--- config.mk ---
export PLATFORM = ihp-sg13g2
export DESIGN_NAME = emergency_request_ctrl
export DESIGN_NICKNAME = d
export VERILOG_FILES = /design/src/rtl/traffic_pkg.sv /design/src/rtl/btn_sync_edge.sv /design/src/rtl/emergency_request_ctrl.sv
export SDC_FILE = /design/constraint.sdc
export NUM_CORES = 1
export LEC_CHECK = 0
export ABC_AREA = 1
export BUFFER_PORTS_ARGS = -buffer_cell sg13g2_buf_2
export CAP_MARGIN = 20
export CORE_UTILIZATION = 40
export CTS_BUF_LIST = sg13g2_buf_2
export CTS_CLUSTER_DIAMETER = 100
export DETAILED_ROUTE_END_ITERATION = 6
export PLACE_DENSITY_LB_ADDON = 0.08
export SETUP_SLACK_MARGIN = 0.3
export SYNTH_ARGS = -nofsm -noshare
export SYNTH_HDL_FRONTEND = slang
export SYNTH_HIERARCHICAL = 1
export SYNTH_SLANG_ARGS = --single-unit
--- constraint.sdc ---
create_clock -name clk_1Hz -period 2 [get_ports clk_1Hz]
set_clock_uncertainty 0.2 [all_clocks]
set_input_delay 0.2 -clock clk_1Hz [delete_from_list [all_inputs] [get_ports clk_1Hz]]
set_output_delay 0.2 -clock clk_1Hz [all_outputs]
set_load 0.05 [all_outputs]
--- src/rtl/traffic_pkg.sv ---
// Shared definitions for the traffic light controller and its emergency request path.
package traffic_pkg;

  typedef enum logic [1:0] {
    IDLE      = 2'd0,
    EMG_MINOR = 2'd1,
    EMG_MAJOR = 2'd2
  } emg_state_e;

  localparam int unsigned MIN_HOLD_DEF = 5;
  localparam int unsigned MAX_HOLD_DEF = 60;
  localparam int unsigned CNT_W_DEF    = 8;

  // Phase durations in seconds used by the main controller.
  localparam int unsigned T_MAJOR_GREEN = 40;
  localparam int unsigned T_MINOR_GREEN = 20;
  localparam int unsigned T_YELLOW      = 5;

endpackage

--- src/rtl/btn_sync_edge.sv ---
// Two-flop synchroniser for one raw switch plus an armed rising-edge detector.
module btn_sync_edge (
  input  logic clk_i,
  input  logic rst_i,
  input  logic btn_i,
  output logic rise_o
);

  logic       s1_q, s2_q, prev_q, armed_q, armed_d;
  logic [1:0] fill_q;

  // The sync flops hold reset zeros for two edges; only a genuinely sampled
  // low level may arm the detector, so a switch held across reset stays silent.
  assign armed_d = armed_q | (fill_q[1] & ~s2_q);
  assign rise_o  = s2_q & ~prev_q & armed_q;

  always_ff @(posedge clk_i or posedge rst_i) begin
    if (rst_i) begin
      s1_q    <= 1'b0;
      s2_q    <= 1'b0;
      prev_q  <= 1'b0;
      armed_q <= 1'b0;
      fill_q  <= 2'b00;
    end else begin
      s1_q    <= btn_i;
      s2_q    <= s1_q;
      prev_q  <= s2_q;
      armed_q <= armed_d;
      fill_q  <= {fill_q[0], 1'b1};
    end
  end

endmodule

--- src/rtl/emergency_request_ctrl.sv ---
// Turns the S0/S1 emergency switches into mutually exclusive, time-bounded
// minor/major emergency requests for the traffic light controller.
module emergency_request_ctrl
  import traffic_pkg::*;
#(
  parameter int unsigned MIN_HOLD = MIN_HOLD_DEF,
  parameter int unsigned MAX_HOLD = MAX_HOLD_DEF,
  parameter int unsigned CNT_W    = CNT_W_DEF
) (
  input  logic             clk_1Hz,
  input  logic             rst,
  input  logic             btn_minor,
  input  logic             btn_major,
  output logic             minor_emergency,
  output logic             major_emergency,
  output logic [CNT_W-1:0] emg_remaining,
  output logic             timeout_pulse,
  output logic             reject_pulse,
  output emg_state_e       state_dbg
);

  localparam logic [CNT_W-1:0] CNT_MAX  = {CNT_W{1'b1}};
  localparam logic [CNT_W-1:0] MAX_LAST = CNT_W'(MAX_HOLD - 1);
  localparam logic [CNT_W-1:0] MIN_CNT  = CNT_W'(MIN_HOLD);
  localparam logic [CNT_W-1:0] MAX_CNT  = CNT_W'(MAX_HOLD);

  emg_state_e       state_q, state_d;
  logic [CNT_W-1:0] cnt_q, cnt_d, rem_q, rem_d;
  logic             rej_q, rej_d, to_q, to_d;
  logic             rise_minor, rise_major, own_rise, other_rise;

  btn_sync_edge u_sync_minor (
    .clk_i  (clk_1Hz),
    .rst_i  (rst),
    .btn_i  (btn_minor),
    .rise_o (rise_minor)
  );

  btn_sync_edge u_sync_major (
    .clk_i  (clk_1Hz),
    .rst_i  (rst),
    .btn_i  (btn_major),
    .rise_o (rise_major)
  );

  always_ff @(posedge clk_1Hz or posedge rst) begin
    if (rst) begin
      state_q <= IDLE;
      cnt_q   <= '0;
      rem_q   <= '0;
      rej_q   <= 1'b0;
      to_q    <= 1'b0;
    end else begin
      state_q <= state_d;
      cnt_q   <= cnt_d;
      rem_q   <= rem_d;
      rej_q   <= rej_d;
      to_q    <= to_d;
    end
  end

  always_comb begin
    state_d    = state_q;
    cnt_d      = cnt_q;
    rej_d      = 1'b0;
    to_d       = 1'b0;
    own_rise   = (state_q == EMG_MAJOR) ? rise_major : rise_minor;
    other_rise = (state_q == EMG_MAJOR) ? rise_minor : rise_major;
    case (state_q)
      IDLE: begin
        cnt_d = '0;
        if (rise_minor) begin
          state_d = EMG_MINOR;
          rej_d   = rise_major;
        end else if (rise_major) begin
          state_d = EMG_MAJOR;
        end
      end
      EMG_MINOR, EMG_MAJOR: begin
        // Auto-release wins over any rise in the same cycle; that rise is dropped.
        if (cnt_q == MAX_LAST) begin
          state_d = IDLE;
          cnt_d   = '0;
          to_d    = 1'b1;
        end else begin
          cnt_d = (cnt_q == CNT_MAX) ? cnt_q : cnt_q + CNT_W'(1);
          if (own_rise) begin
            if (cnt_q >= MIN_CNT) begin
              state_d = IDLE;
              cnt_d   = '0;
            end else begin
              rej_d = 1'b1;
            end
          end
          if (other_rise) rej_d = 1'b1;
        end
      end
      default: begin
        state_d = IDLE;
        cnt_d   = '0;
      end
    endcase
    rem_d = (state_d == IDLE) ? '0 : MAX_CNT - cnt_d;
  end

  assign minor_emergency = (state_q == EMG_MINOR);
  assign major_emergency = (state_q == EMG_MAJOR);
  assign emg_remaining   = rem_q;
  assign timeout_pulse   = to_q;
  assign reject_pulse    = rej_q;
  assign state_dbg       = state_q;

endmodule

--- ihp-sg13g2_excerpts/config.mk ---
# Excerpt of ihp-sg13g2/config.mk
# A value set with ?= is a default, which the design's own settings replace.
export DONT_USE_CELLS += \
sg13g2_lgcp_1 \
sg13g2_sighold \
sg13g2_slgcp_1 \
sg13g2_dfrbp_2
export CORE_MARGIN ?= 17.5
export PLACE_DENSITY ?= 0.65
export MIN_ROUTING_LAYER    ?= Metal2
export MAX_ROUTING_LAYER    ?= Metal5
--- ihp-sg13g2_excerpts/tech.lef ---
# Excerpt of ihp-sg13g2/lef/sg13g2_tech.lef
LAYER Metal1
  TYPE ROUTING ;
  DIRECTION HORIZONTAL ;
  PITCH 0.42 ;
  WIDTH 0.16 ;
END Metal1
LAYER Metal2
  TYPE ROUTING ;
  DIRECTION VERTICAL ;
  PITCH 0.48 ;
  WIDTH 0.20 ;
END Metal2
LAYER Metal3
  TYPE ROUTING ;
  DIRECTION HORIZONTAL ;
  PITCH 0.42 ;
  WIDTH 0.20 ;
END Metal3
LAYER Metal4
  TYPE ROUTING ;
  DIRECTION VERTICAL ;
  PITCH 0.48 ;
  WIDTH 0.20 ;
END Metal4
LAYER Metal5
  TYPE ROUTING ;
  DIRECTION HORIZONTAL ;
  PITCH 0.42 ;
  WIDTH 0.20 ;
END Metal5
# Excerpt of ihp-sg13g2/lef/sg13g2_stdcell.lef
SITE CoreSite
  CLASS CORE ;
  SIZE 0.48 BY 3.78 ;
END CoreSite
--- ihp-sg13g2_excerpts/setRC.tcl ---
# Excerpt of ihp-sg13g2/setRC.tcl
# Resistance in kohm and capacitance in pF, per um of wire. Final timing uses extracted values instead.
set_layer_rc -layer Metal2 -resistance 2.53519E-03 -capacitance 1.69121E-04
set_layer_rc -layer Metal3 -resistance 1.54329E-03 -capacitance 1.82832E-04
set_layer_rc -layer Metal4 -resistance 6.31424E-04 -capacitance 1.66454E-04
set_layer_rc -layer Metal5 -resistance 6.84051E-04 -capacitance 8.57431E-05
set_wire_rc -signal -resistance 2.07259E-03 -capacitance 1.73072E-04
set_wire_rc -clock -resistance 2.48603E-03 -capacitance 1.44812E-04
--- ihp-sg13g2_excerpts/cells.lib ---
/* Parts of the Liberty data used for synthesis and timing (excerpt, values as in the source).
   Cells: for some kinds of gate, the type with the most total area after synthesis of the first
   run. It also covers part of the worst setup path after synthesis of the first run. Delay tables
   are given for some arcs of that path, cut to the rows and columns near its slews and loads. Of an
   arc's conditions, only those that set its delay on the path are kept. Further tables are
   examples, with their first few index points only. Everything else is left out. */
/* ihp-sg13g2/lib/sg13g2_stdcell_typ_1p20V_25C.lib */
library (sg13g2_stdcell_typ_1p20V_25C) {
  delay_model : table_lookup;
  capacitive_load_unit (1,pf);
  leakage_power_unit : "1pW";
  time_unit : "1ns";
  voltage_unit : "1V";
  nom_temperature : 25;
  nom_voltage : 1.2;
  operating_conditions (sg13g2_stdcell_typ_1p20V_25C) {
    process : 1;
    temperature : 25;
    voltage : 1.2;
  }
  power_lut_template (POWER_7x7ds1) {
    variable_1 : input_transition_time;
    variable_2 : total_output_net_capacitance;
  }
  lu_table_template (TIMING_DELAY_7x7ds1) {
    variable_1 : input_net_transition;
    variable_2 : total_output_net_capacitance;
  }
  power_lut_template (passive_POWER_7x1ds1) {
    variable_1 : input_transition_time;
  }
  cell (sg13g2_a21oi_1) {
    area : 9.072;
    cell_leakage_power : 114.477;
    pin (Y) {
      direction : "output";
      function : "!((A1*A2)+B1)";
      max_capacitance : 0.3;
      timing () {
        related_pin : "B1";
        timing_sense : negative_unate;
        timing_type : combinational;
        when : "(A1 * !A2)";
        cell_rise (TIMING_DELAY_7x7ds1) {
          index_1 ("0.0186, 0.0966, 0.174");
          index_2 ("0.001, 0.0234, 0.039");
          values ( \
            "0.0442518, 0.177882, 0.26846", \
            "0.0714742, 0.213119, 0.303945", \
            "0.0880628, 0.246723, 0.338496" \
          );
        }
      }
    }
    pin (A1) {
      direction : "input";
      capacitance : 0.00301392;
    }
    pin (A2) {
      direction : "input";
      capacitance : 0.00304949;
    }
    pin (B1) {
      direction : "input";
      capacitance : 0.00287829;
    }
  }
  cell (sg13g2_dfrbpq_1) {
    area : 48.9888;
    cell_leakage_power : 510.516;
    pin (Q) {
      direction : "output";
      function : "IQ";
      max_capacitance : 0.3;
      timing () {
        related_pin : "CLK";
        timing_sense : non_unate;
        timing_type : rising_edge;
        cell_rise (TIMING_DELAY_7x7ds1) {
          index_1 ("0.0186, 0.0966");
          index_2 ("0.0234, 0.039, 0.0648, 0.108");
          values ( \
            "0.221556, 0.264872, 0.336742, 0.456284", \
            "0.259702, 0.303134, 0.374646, 0.494267" \
          );
        }
      }
    }
    pin (CLK) {
      direction : "input";
      capacitance : 0.00276968;
      internal_power () {
        rise_power (passive_POWER_7x1ds1) {
          index_1 ("0.0186, 0.0966, 0.174");
          values ( \
            "0.0110468, 0.0106605, 0.0106869" \
          );
        }
      }
    }
    pin (D) {
      direction : "input";
      capacitance : 0.00141962;
    }
    pin (RESET_B) {
      direction : "input";
      capacitance : 0.00508666;
    }
    ff (IQ,IQN) {
      clear : "RESET_B'";
      clocked_on : "CLK";
      next_state : "D";
    }
  }
  cell (sg13g2_inv_1) {
    area : 5.4432;
    cell_leakage_power : 63.0032;
    pin (Y) {
      direction : "output";
      function : "!(A)";
      max_capacitance : 0.3;
      timing () {
        related_pin : "A";
        timing_sense : negative_unate;
        timing_type : combinational;
        cell_fall (TIMING_DELAY_7x7ds1) {
          index_1 ("0.0966, 0.174, 0.3294, 0.6408");
          index_2 ("0.001, 0.0234");
          values ( \
            "0.0396842, 0.11785", \
            "0.0504068, 0.151895", \
            "0.0639681, 0.20284", \
            "0.0825663, 0.278092" \
          );
        }
      }
      internal_power () {
        related_pin : "A";
        rise_power (POWER_7x7ds1) {
          index_1 ("0.0186, 0.0966, 0.174");
          index_2 ("0.001, 0.0234, 0.039");
          values ( \
            "0.00151837, 0.00195253, 0.00194656", \
            "0.00151792, 0.00171085, 0.00178751", \
            "0.0017014, 0.00165515, 0.00170146" \
          );
        }
      }
    }
    pin (A) {
      direction : "input";
      capacitance : 0.00286745;
    }
  }
  cell (sg13g2_nand2_1) {
    area : 7.2576;
    cell_leakage_power : 81.2456;
    pin (Y) {
      direction : "output";
      function : "!(A*B)";
      max_capacitance : 0.3;
      timing () {
        related_pin : "A";
        timing_sense : negative_unate;
        timing_type : combinational;
        cell_fall (TIMING_DELAY_7x7ds1) {
          index_1 ("0.0186, 0.0966, 0.174");
          index_2 ("0.001, 0.0234");
          values ( \
            "0.0301493, 0.124142", \
            "0.0529312, 0.165599", \
            "0.0657727, 0.201198" \
          );
        }
      }
    }
    pin (A) {
      direction : "input";
      capacitance : 0.00288593;
    }
    pin (B) {
      direction : "input";
      capacitance : 0.00297812;
    }
  }
  cell (sg13g2_nor2_1) {
    area : 7.2576;
    cell_leakage_power : 82.9235;
    pin (Y) {
      direction : "output";
      function : "!(A+B)";
      max_capacitance : 0.3;
      timing () {
        related_pin : "B";
        timing_sense : negative_unate;
        timing_type : combinational;
        cell_rise (TIMING_DELAY_7x7ds1) {
          index_1 ("0.0186, 0.0966");
          index_2 ("0.039, 0.0648, 0.108");
          values ( \
            "0.257977, 0.406183, 0.654438", \
            "0.293381, 0.442158, 0.690831" \
          );
        }
      }
    }
    pin (A) {
      direction : "input";
      capacitance : 0.00304068;
    }
    pin (B) {
      direction : "input";
      capacitance : 0.00291906;
    }
  }
}
* Cells and area after synthesis of the first run, for the excerpt's cell types *
cells by type
  library cell                   number  area of all instances (um^2)
  dfrbpq_1                       31      1518.7
  inv_1                          25      136.1
  nand2_1                        17      123.4
  a21oi_1                        10      90.7
  nor2_1                         12      87.1
  types not in the excerpt (16)  49      495.3
  total                          144     2451.3

* Slew, load and delay along the worst setup path after synthesis of the first run *
OpenSTA, ideal clock, no wires.

start of the path
  path type = reg2reg
  launch clock arrival = 0.0000 ns

arc by arc
  library cell  arc     edge in and out  input slew (ns)  output load (pF)  cell delay (ns)  output arrival (ns)
  dfrbpq_1      CLK->Q  rise->rise       0.0000           0.0589            0.3113           0.3113
  inv_1         A->Y    rise->fall       0.2455           0.0057            0.0815           0.3928
  nor2_1        B->Y    fall->rise       0.0609           0.0561            0.3756           0.7684
  nor2_1        A->Y    rise->fall       0.4730           0.0150            0.1927           0.9612
  nor2_1        A->Y    fall->rise       0.1405           0.0092            0.1262           1.0874
  nand2_1       A->Y    rise->fall       0.1040           0.0085            0.0924           1.1798
  a21oi_1       B1->Y   fall->rise       0.0730           0.0130            0.1378           1.3176
  nand4_1       D->Y    rise->fall       0.1447           0.0138            0.2250           1.5426
  nand2_1       A->Y    fall->rise       0.1880           0.0029            0.0651           1.6077
  nand2_1       A->Y    rise->fall       0.0531           0.0028            0.0487           1.6564
  nand2_1       A->Y    fall->rise       0.0376           0.0014            0.0291           1.6855

at the end point
  data arrival time = 1.6855 ns
  required time = 1.6817 ns
  path slack = -0.0038 ns

==> flow_summary.json, run 1 <==
{
  "status": "complete, no violations",
  "io_pins": 18,
  "p_comb_share_pct": 28.8,
  "p_leak_nw": 197.5,
  "post-dp-hpwl_mm": 2.614,
  "setup_ws_ns": 0.4436,
  "critPathLaunchType": "flop",
  "clk_pin_slew_worst_paths_ns": 0.06,
  "grt_overflow_total": 0,
  "worstPathMaxFanout": 6,
  "ys_seq_area_share_pct": 61.95,
  "clock_latency_ns": 0.23,
  "slew-limit-headroom_pct": 89.16,
  "crit_path_end_kind": "flop",
  "yosysUniqueCellTypes": 21,
  "start_util_pct": 41.70,
  "groute.usage.overall_pct": 4.367,
  "numCtsBuffers": 9,
  "syn_inst": 144,
  "finalCriticalPeriod_ns": 1.556,
  "p_int_mw": 1.290,
  "drt_wl_total_mm": 3.606,
  "place.gp.congestion": 0.4688,
  "pwr-share-clk_pct": 15.8,
  "root_buffer": "buf_2",
  "vias": 1012,
  "antenna_found_initial": 0,
  "rr_startpoint": "cnt_q[1]",
  "std_cell_rows": 20,
  "max_slew.worst_pin.slew_ns": 0.2718,
  "switching_power_mw": 0.5520,
  "min_from": "u_sync_major/s1_q",
  "multi_input_area_um2": 818.3,
  "cts_tree": "built",
  "die_x_um": 113.3,
  "required_ns": 1.92,
  "clock-sinks": 31,
  "die_area_mm2": 0.01283,
  "coreArea_mm2": 0.005879,
  "pwr-share-seq_pct": 55.4,
  "drv_fanout": 0,
  "hold_end": "u_sync_major/s2_q",
  "dp.cells": 162,
  "tap_cells": 0,
  "irDropWorstVdd_v": 0.003249,
  "wl_per_cell_um": 18.98,
  "insertedDiodeCount": 0,
  "syn_nets": 148,
  "ys_warn_count": 5,
  "cap_viol_max_count": 0,
  "drive_above_1_share_pct": 35.26,
  "r2r_end": "emg_remaining[7]",
  "hold_path.class": "reg -> reg",
  "critical_path_class": "reg -> reg",
  "drc": 0,
  "dp_slack_ns": 0.1245,
  "grt_pass1_vias": 1017,
  "synthToLayoutAreaGrowth_pct": 20.50,
  "finalMaxSlewViolations": 0,
  "p_per_area_mw_per_mm2": 623.5,
  "htree_levels": 3,
  "nets": 189,
  "reg2reg_slack_ns": 0.44,
  "clockBufferDepth": 2,
  "rsz0062_at_grt": "no",
  "grt_pass1_wl_mm": 5.868,
  "setup_tns_ns": 0,
  "netlist_area_mm2": 0.002451,
  "ff_latch_area_mm2": 0.001530,
  "ant_nets": 0,
  "period_share_pct": 77.82,
  "avgSynthCellArea_um2": 17.02,
  "rr_worst_depth": 12,
  "drt_iter0_markers": 49,
  "hold_viol": 0,
  "p_sw_share_pct": 29.97,
  "whs_path_depth": 0,
  "ys_ff_latch": 31,
  "die_h_um": 113.3,
  "fmax_mhz": 642.5,
  "port_buffers": 17,
  "cp.arrival_ns": 1.47,
  "finalSetupViolCount": 0,
  "grt_max_degree": 9,
  "fin_cells": 190,
  "fillers": 338,
  "dr.pass1.iters": 4,
  "viasPerCell": 5.326
}
[state kept, by name, indices dropped and copies added, names as in the netlist, 2 cells and up]
| name | count |
|---|---|
| cnt_q | 8 |
| emg_remaining | 7 |
| state_dbg | 2 |
| u_sync_major/fill_q | 2 |
| u_sync_minor/fill_q | 2 |
[how the worst max path moves through the flow]
stage | startpoint | end | slack [ns] | depth (start not counted)
finish | cnt_q[1] | emg_remaining[7] | 0.44 | 12
global route | state_dbg[0] | emg_remaining[7] | 0.31 | 13
CTS | cnt_q[0] | emg_remaining[7] | 0.33 | 12
detailed placement | cnt_q[0] | emg_remaining[7] | 0.12 | 10
global placement | cnt_q[0] | emg_remaining[7] | 0.21 | 10
floorplan | state_dbg[0] | emg_remaining[7] | 0.32 | 11
[cells in the mapped netlist (all sizes together)]
library cell | number | area [um^2]
nand2 | 24 | 199.6
nor3 | 7 | 70.76
nand2b | 5 | 45.36
nor4 | 1 | 10.89
nand3 | 4 | 36.29
nand4 | 2 | 21.77
nor2 | 14 | 108.9
xnor2 | 4 | 58.06
dfrbpq | 31 | 1519
buf | 1 | 7.258
a21o | 1 | 12.70
nor2b | 3 | 27.22
tiehi | 2 | 14.52
a21oi | 11 | 105.2
o21ai | 7 | 63.50
inv | 27 | 150.6
[power groups by stage]
stage	Combinational [mW]	Sequential, mW	Clock, mW
after floorplan	0.230	1.15	0
after global placement	0.488	1.03	0
after detailed placement	0.487	1.03	0
after CTS	0.497	1.02	0.297
after global routing	0.578	1.03	0.328
final	0.531	1.02	0.291
[metal layers]
metal   wire [um]  vias to the layer above  part of all wire, %  global-route usage [%]
Metal1          -                      557                    -                       -
Metal2       1855                      429                   51                   10.79
Metal3       1639                       24                   45                   7.108
Metal4        104                        2                  2.9                       0
Metal5          7                        -                 0.19                       0
[cell type report]
| class | count | area share (%) |
|---|---|---|
| repair buffers | 31 | 10.07 |
| clock buffers | 15 | 4.607 |
| inverters | 27 | 5.160 |
| flip-flops and latches | 31 | 51.78 |
| multi-input cells | 83 | 27.70 |
| clock inverters | 1 | 0.1843 |
| tie cells | 2 | 0.4914 |
[through the flow]
stage          hold slack, ns  total power [mW]  instance area (um^2)  utilization (%)
3_3_place_gp         -0.01545             1.516                  2625            44.66
6_report             0.001118             1.842                  2954            50.25
3_5_place_dp         -0.01339             1.516                  2625            44.66
5_1_grt              0.007595             1.932                  2954            50.25
4_1_cts              0.002999             1.813                  2861            48.67
2_1_floorplan        -0.01642             1.381                  2464                -
[cell families after synthesis]
family	after synthesis	share of synthesized area, %
AO/OA/AOI/OAI	19	7.402
other	2	0.5922
XOR/XNOR	4	2.369
AND/OR/NAND/NOR	60	21.24
flip-flops	31	61.95
buffers and inverters	28	6.440
[placed cells by master, fill, tap and decap left out]
master         instances
buf_2                 32
inv_1                 25
dfrbpq_1              25
nand2_2               12
nand2_1               12
nor2_1                 9
buf_1                  9
o21ai_1                7
a21oi_1                7
dfrbpq_2               6
nor2_2                 5
nor3_1                 5
xnor2_1                4
a21oi_2                4
nand2b_1               4
nand3_1                4
inv_2                  3
nor2b_1                3
dlygate4sd3_1          3
nor3_2                 2
nand4_1                2
buf_4                  2
tiehi                  2
nand2b_2               1
nor4_1                 1
a21o_1                 1
[worst max-delay path, stage by stage (launching register included)]
cell	delay [ns]
dfrbpq_2	0.22
nand2_2	0.09
nor3_2	0.12
nand4_1	0.13
buf_4	0.13
nand2_1	0.05
nand2_2	0.07
a21oi_2	0.11
nand4_1	0.11
buf_4	0.11
nand2_1	0.03
nand2_1	0.04
nand2_1	0.03
[what timing repair did]
| item | CTS | global route |
|---|---|---|
| endpoints found under the setup margin | 3 | 4 |
| hold buffers | 3 | 0 |
| setup buffers | 3 | 6 |
| pin swaps | 2 | 6 |
| endpoints found under the hold margin | 3 | 0 |
| gates resized for setup | 2 | 13 |
No activity file was read; power rests on OpenSTA's default activity.
==> run 2, diff against run 1 <==
==> constraint.sdc (replaced) <==
create_clock -name clk_1Hz -period 1.6 [get_ports clk_1Hz]
set_clock_uncertainty 0.2 [all_clocks]
set_input_delay 0.16 -clock clk_1Hz [delete_from_list [all_inputs] [get_ports clk_1Hz]]
set_output_delay 0.16 -clock clk_1Hz [all_outputs]
set_load 0.05 [all_outputs]
==> flow_summary.json, run 2 (same netlist as run 1, synthesis figures left out) <==
{
  "finalCriticalPeriod_ns": 1.550,
  "slowest_delay_ns": 0.21,
  "pwr-share-seq_pct": 52.8,
  "htree_levels": 3,
  "drt_wl_total_mm": 4.240,
  "wl_per_cell_um": 19.19,
  "rr_worst_depth": 12,
  "whs_path_depth": 0,
  "crit_path_end_kind": "flop",
  "root_buffer": "buf_2",
  "antenna_found_initial": 0,
  "nets": 222,
  "p_comb_share_pct": 33.4,
  "dp.cells": 169,
  "period_share_pct": 96.85,
  "pwr-share-clk_pct": 13.8,
  "cp.arrival_ns": 1.48,
  "numCtsBuffers": 9,
  "design_area_mm2": 0.003284,
  "insertedDiodeCount": 0,
  "coreArea_mm2": 0.005879,
  "max_slew.worst_pin.slew_ns": 0.2344,
  "dr.pass1.iters": 4,
  "finalMaxSlewViolations": 0,
  "violations": "hold timing",
  "cp_slowest_cell": "dfrbpq_2",
  "largest_reg_flops": 8,
  "fin_cells": 221,
  "cap_viol_max_count": 0,
  "tap_cells": 0,
  "vias": 1118,
  "r2r_end": "emg_remaining[7]",
  "die_area_mm2": 0.01283,
  "hold_viol": 2,
  "drive_above_1_share_pct": 45.70,
  "post-dp-hpwl_mm": 2.722,
  "setup_tns_ns": 0,
  "p_int_mw": 1.658,
  "status": "finished with violations",
  "dp_slack_ns": -0.04473,
  "p_per_area_mw_per_mm2": 732.2,
  "reg2reg_slack_ns": 0.05,
  "critPathLaunchType": "flop",
  "p_sw_share_pct": 31.05,
  "drv_fanout": 0,
  "switching_power_mw": 0.7467,
  "total_power_mw": 2.405,
  "dpl_cell_area_mm2": 0.002711,
  "hold_end": "u_sync_minor/s2_q",
  "ant_nets": 0,
  "grt_overflow_total": 0,
  "grt_pass1_wl_mm": 6.753,
  "grt_max_degree": 9,
  "start_util_pct": 41.70,
  "rr_startpoint": "cnt_q[0]",
  "cts_tree": "built",
  "min_from": "u_sync_minor/s1_q",
  "clock_latency_ns": 0.24,
  "io_pins": 18,
  "regMostFlops": "cnt_q",
  "grt_pass1_vias": 1138,
  "p_leak_nw": 181.9,
  "clock-sinks": 31,
  "worstPathMaxFanout": 4,
  "final_common_cell": "buf_2",
  "drc": 0,
  "final_cell_mix": "buf_2, buf_1, dfrbpq_1, inv_1, nand2_2",
  "clockBufferDepth": 2,
  "rsz0062_at_grt": "yes",
  "synthToLayoutAreaGrowth_pct": 33.97,
  "drt_iter0_markers": 46,
  "place.gp.congestion": 0.4686,
  "fillers": 320,
  "setup_ws_ns": 0.05046,
  "die_h_um": 113.3,
  "hold_path.class": "reg -> reg",
  "die_x_um": 113.3,
  "finalSetupViolCount": 0,
  "critical_path_class": "reg -> reg",
  "fin_hold_ws_ns": -0.0008772,
  "fmax_mhz": 645.4,
  "viasPerCell": 5.059,
  "port_buffers": 17,
  "std_cell_rows": 20,
  "crit_chain": "nand2_2 > nor3_2 > nand4_1 > buf_2 > nand2_1 > nand2_2 > a21oi_2 > nand4_1 > buf_4 > nand2_2 > nand2_2 > nand2_2",
  "cpMostUsedCell": "nand2_2",
  "required_ns": 1.53,
  "slew-limit-headroom_pct": 90.65,
  "irDropWorstVdd_v": 0.004277,
  "fin_util_pct": 55.86,
  "groute.usage.overall_pct": 5.006,
  "clk_pin_slew_worst_paths_ns": 0.06
}
## run 2: changes by cell type in the layout (fill, tap and decap cells not counted), sizes merged
cell / change
buf: +31
## run 2: cell type report
cell class / count / area [um^2] / share of cell area (%)
repair buffers: 64 / 549.8 / 16.74
flip-flops and latches: 31 / 1539 / 46.85
clock buffers: 13 / 117.9 / 3.591
inverters: 27 / 170.6 / 5.193
clock inverters: 1 / 5.443 / 0.1657
multi-input cells: 83 / 887.2 / 27.02
tie cells: 2 / 14.52 / 0.4420
## run 2: metal layers
metal / global-route usage [%] / wire (um)
Metal2: 13.40 / 2362
Metal3: 7.366 / 1732
Metal4: 0 / 145
Metal5: 0 / 0
## run 2: what timing repair did
| item | CTS | global route |
|---|---|---|
| endpoints found under the hold margin | 2 | 1 |
| endpoints found under the setup margin | 8 | 13 |
| resized for setup | 29 | 14 |
| hold buffers | 2 | 1 |
| gates cloned | 0 | 0 |
| setup buffers | 30 | 5 |
| pin swaps | 12 | 7 |
## run 2: how the worst max path moves through the flow
stage / to / depth (start not counted) / from
CTS: emg_remaining[7] / 13 / state_dbg[0]
floorplan: emg_remaining[6] / 8 / state_dbg[0]
global placement: emg_remaining[7] / 12 / state_dbg[0]
global route: emg_remaining[7] / 12 / cnt_q[0]
detailed placement: emg_remaining[6] / 11 / state_dbg[0]
finish: emg_remaining[7] / 12 / cnt_q[0]
## run 2: critical path, delay by kind of cell, from the launching register on
| kind | cells | cell delay, ns |
|---|---|---|
| buffers and inverters | 2 | 0.25 |
| DFF | 1 | 0.21 |
| AOI/OAI and AO/OA | 1 | 0.10 |
| and+or+nand+nor | 9 | 0.69 |
## run 2: power groups by stage
stage | registers (mW) | logic, mW | clock network [mW]
floorplan | 1.44 | 0.312 | 0
global route | 1.27 | 0.870 | 0.385
global placement | 1.29 | 0.654 | 0
CTS | 1.27 | 0.788 | 0.346
finish | 1.27 | 0.803 | 0.333
detailed placement | 1.29 | 0.646 | 0
==> run 3, diff against run 2 <==
--- a/config.mk
+++ b/config.mk
@@ -13,7 +13,6 @@
 export CTS_CLUSTER_DIAMETER = 100
 export DETAILED_ROUTE_END_ITERATION = 6
 export PLACE_DENSITY_LB_ADDON = 0.08
-export SETUP_SLACK_MARGIN = 0.3
 export SYNTH_ARGS = -nofsm -noshare
 export SYNTH_HDL_FRONTEND = slang
 export SYNTH_HIERARCHICAL = 1
==> flow_summary.json, run 3 (same netlist as run 1, synthesis figures left out) <==
{
  "grt_overflow_total": 0,
  "finalCriticalPeriod_ns": 1.570,
  "dp_slack_ns": -0.04473,
  "numCtsBuffers": 9,
  "insertedDiodeCount": 0,
  "p_comb_share_pct": 31.6,
  "viasPerCell": 5.219,
  "fmax_mhz": 637.0,
  "critPathLaunchType": "flop",
  "pwr-share-seq_pct": 54.3,
  "root_buffer": "buf_2",
  "drv_fanout": 0,
  "htree_levels": 3,
  "std_cell_rows": 20,
  "antenna_found_initial": 0,
  "die_x_um": 113.3,
  "ant_nets": 0,
  "wl_per_cell_um": 19.33,
  "fin_util_pct": 52.47,
  "metal4RoutedLength_um": 39,
  "vias": 1049,
  "finalMaxSlewViolations": 0,
  "final_common_cell": "buf_2",
  "violations": "hold timing",
  "total_power_mw": 2.354,
  "clock-sinks": 31,
  "critical_path_class": "reg -> reg",
  "dr_wl_metal3_mm": 1.669,
  "crit_path_end_kind": "flop",
  "hold_viol": 2,
  "finalSetupViolCount": 0,
  "grt_pass1_wl_mm": 5.824,
  "cts_tree": "built",
  "setup_ws_ns": 0.03014,
  "die_area_mm2": 0.01283,
  "p_sw_share_pct": 30.68,
  "slowest_delay_ns": 0.22,
  "cpMostUsedCell": "nand2_2",
  "final_cell_mix": "buf_2, dfrbpq_1, inv_1, buf_1, nand2_2",
  "p_int_mw": 1.632,
  "fin_hold_ws_ns": -0.0008893,
  "max_slew.worst_pin.slew_ns": 0.2385,
  "die_h_um": 113.3,
  "drive_above_1_share_pct": 41.79,
  "start_util_pct": 41.70,
  "post-dp-hpwl_mm": 2.722,
  "clk_pin_slew_worst_paths_ns": 0.06,
  "wl_metal2_mm": 2.175,
  "drt_wl_total_mm": 3.885,
  "required_ns": 1.53,
  "crit_chain": "nand2_2 > nor3_2 > nand4_1 > buf_2 > nand2_2 > nand2_2 > a21oi_2 > nand4_1 > buf_4 > nand2_2 > nand2_2 > nand2_2",
  "worstPathMaxFanout": 5,
  "p_leak_nw": 190.2,
  "regMostFlops": "cnt_q",
  "port_buffers": 17,
  "cap_viol_max_count": 0,
  "synthToLayoutAreaGrowth_pct": 25.83,
  "hold_path.class": "reg -> reg",
  "largest_reg_flops": 8,
  "grt_pass1_vias": 1005,
  "nets": 202,
  "clockBufferDepth": 2,
  "status": "finished with violations",
  "drt_iter0_markers": 69,
  "grt_max_degree": 9,
  "switching_power_mw": 0.7222,
  "p_per_area_mw_per_mm2": 763.3,
  "tap_cells": 0,
  "irDropWorstVdd_v": 0.003807,
  "pwr-share-clk_pct": 14.1,
  "slew-limit-headroom_pct": 90.49,
  "cp_slowest_cell": "dfrbpq_2",
  "io_pins": 18,
  "cp.arrival_ns": 1.50,
  "coreArea_mm2": 0.005879,
  "period_share_pct": 98.12,
  "clock_latency_ns": 0.24,
  "dr.pass1.iters": 4,
  "drc": 0,
  "groute.usage.overall_pct": 4.391,
  "place.gp.congestion": 0.4686
}
## run 3: cell types whose count changed in the layout (fill, tap and decap cells not counted), sizes merged
cell,delta
buf,-19
dlygate4sd3,-1
## run 3: worst paths after layout
kind / start / end / slack (ns) / depth (start not counted)
max: cnt_q[0] / emg_remaining[7] / 0.03 / 12
min: u_sync_minor/s1_q / u_sync_minor/s2_q / -0.0009 / 0
max reg2reg: cnt_q[0] / emg_remaining[7] / 0.03 / 12
min reg2reg: u_sync_minor/s1_q / u_sync_minor/s2_q / -0.0009 / 0
max in group asynchronous: rst / cnt_q[0] / 0.87 / 3
min in group asynchronous: rst / cnt_q[6] / 0.02 / 2
## run 3: cell type report
type                            count  area, um^2
Clock buffer                       13       117.9
Multi-Input combinational cell     83       870.9
Clock inverter                      1       5.443
Fill cell                         337        2794
Timing Repair Buffer               44       381.0
Inverter                           27       161.5
Tie cell                            2       14.52
Sequential cell                    31        1533
## run 3: critical path, delay by kind of cell (launching register included)
family	cells	cell delay (ns)
and+or+nand+nor	9	0.71
AOI/OAI and AO/OA	1	0.09
DFF	1	0.22
buffers and inverters	2	0.25
## run 3: timing repair
item,in CTS,in global routing
hold buffers,2,0
cloned,0,0
endpoints found under the hold margin,2,0
setup endpoints to repair,3,6
gates resized for setup,0,26
setup buffers,1,15
pin swaps,1,11
## run 3: power by group through the flow
stage / Clock, mW / Combinational (mW) / Sequential [mW]
6_report: 0.331 / 0.744 / 1.28
5_1_grt: 0.384 / 0.801 / 1.28
3_5_place_dp: 0 / 0.646 / 1.29
4_1_cts: 0.346 / 0.653 / 1.28
2_1_floorplan: 0 / 0.312 / 1.44
3_3_place_gp: 0 / 0.654 / 1.29
## run 3: layer usage
| metal | vias to the layer above | GRT usage, % | part of all wire [%] |
|---|---|---|---|
| Metal1 | 581 | - | - |
| Metal5 | - | 0 | 0 |
| Metal3 | 15 | 6.936 | 43 |
| Metal2 | 453 | 11.13 | 56 |
| Metal4 | 0 | 0 | 1.0 |
## run 3: per-stage QoR
| stage | cell area, um^2 | setup TNS, ns | std cells |
|---|---|---|---|
| after floorplan | 2498 | -0.06938 | 144 |
| after global placement | 2711 | 0 | 169 |
| after detailed placement | 2711 | -0.07784 | 169 |
| after CTS | 2881 | 0 | 186 |
| after global routing | 3084 | -0.06168 | 201 |
| final | 3084 | 0 | 201 |
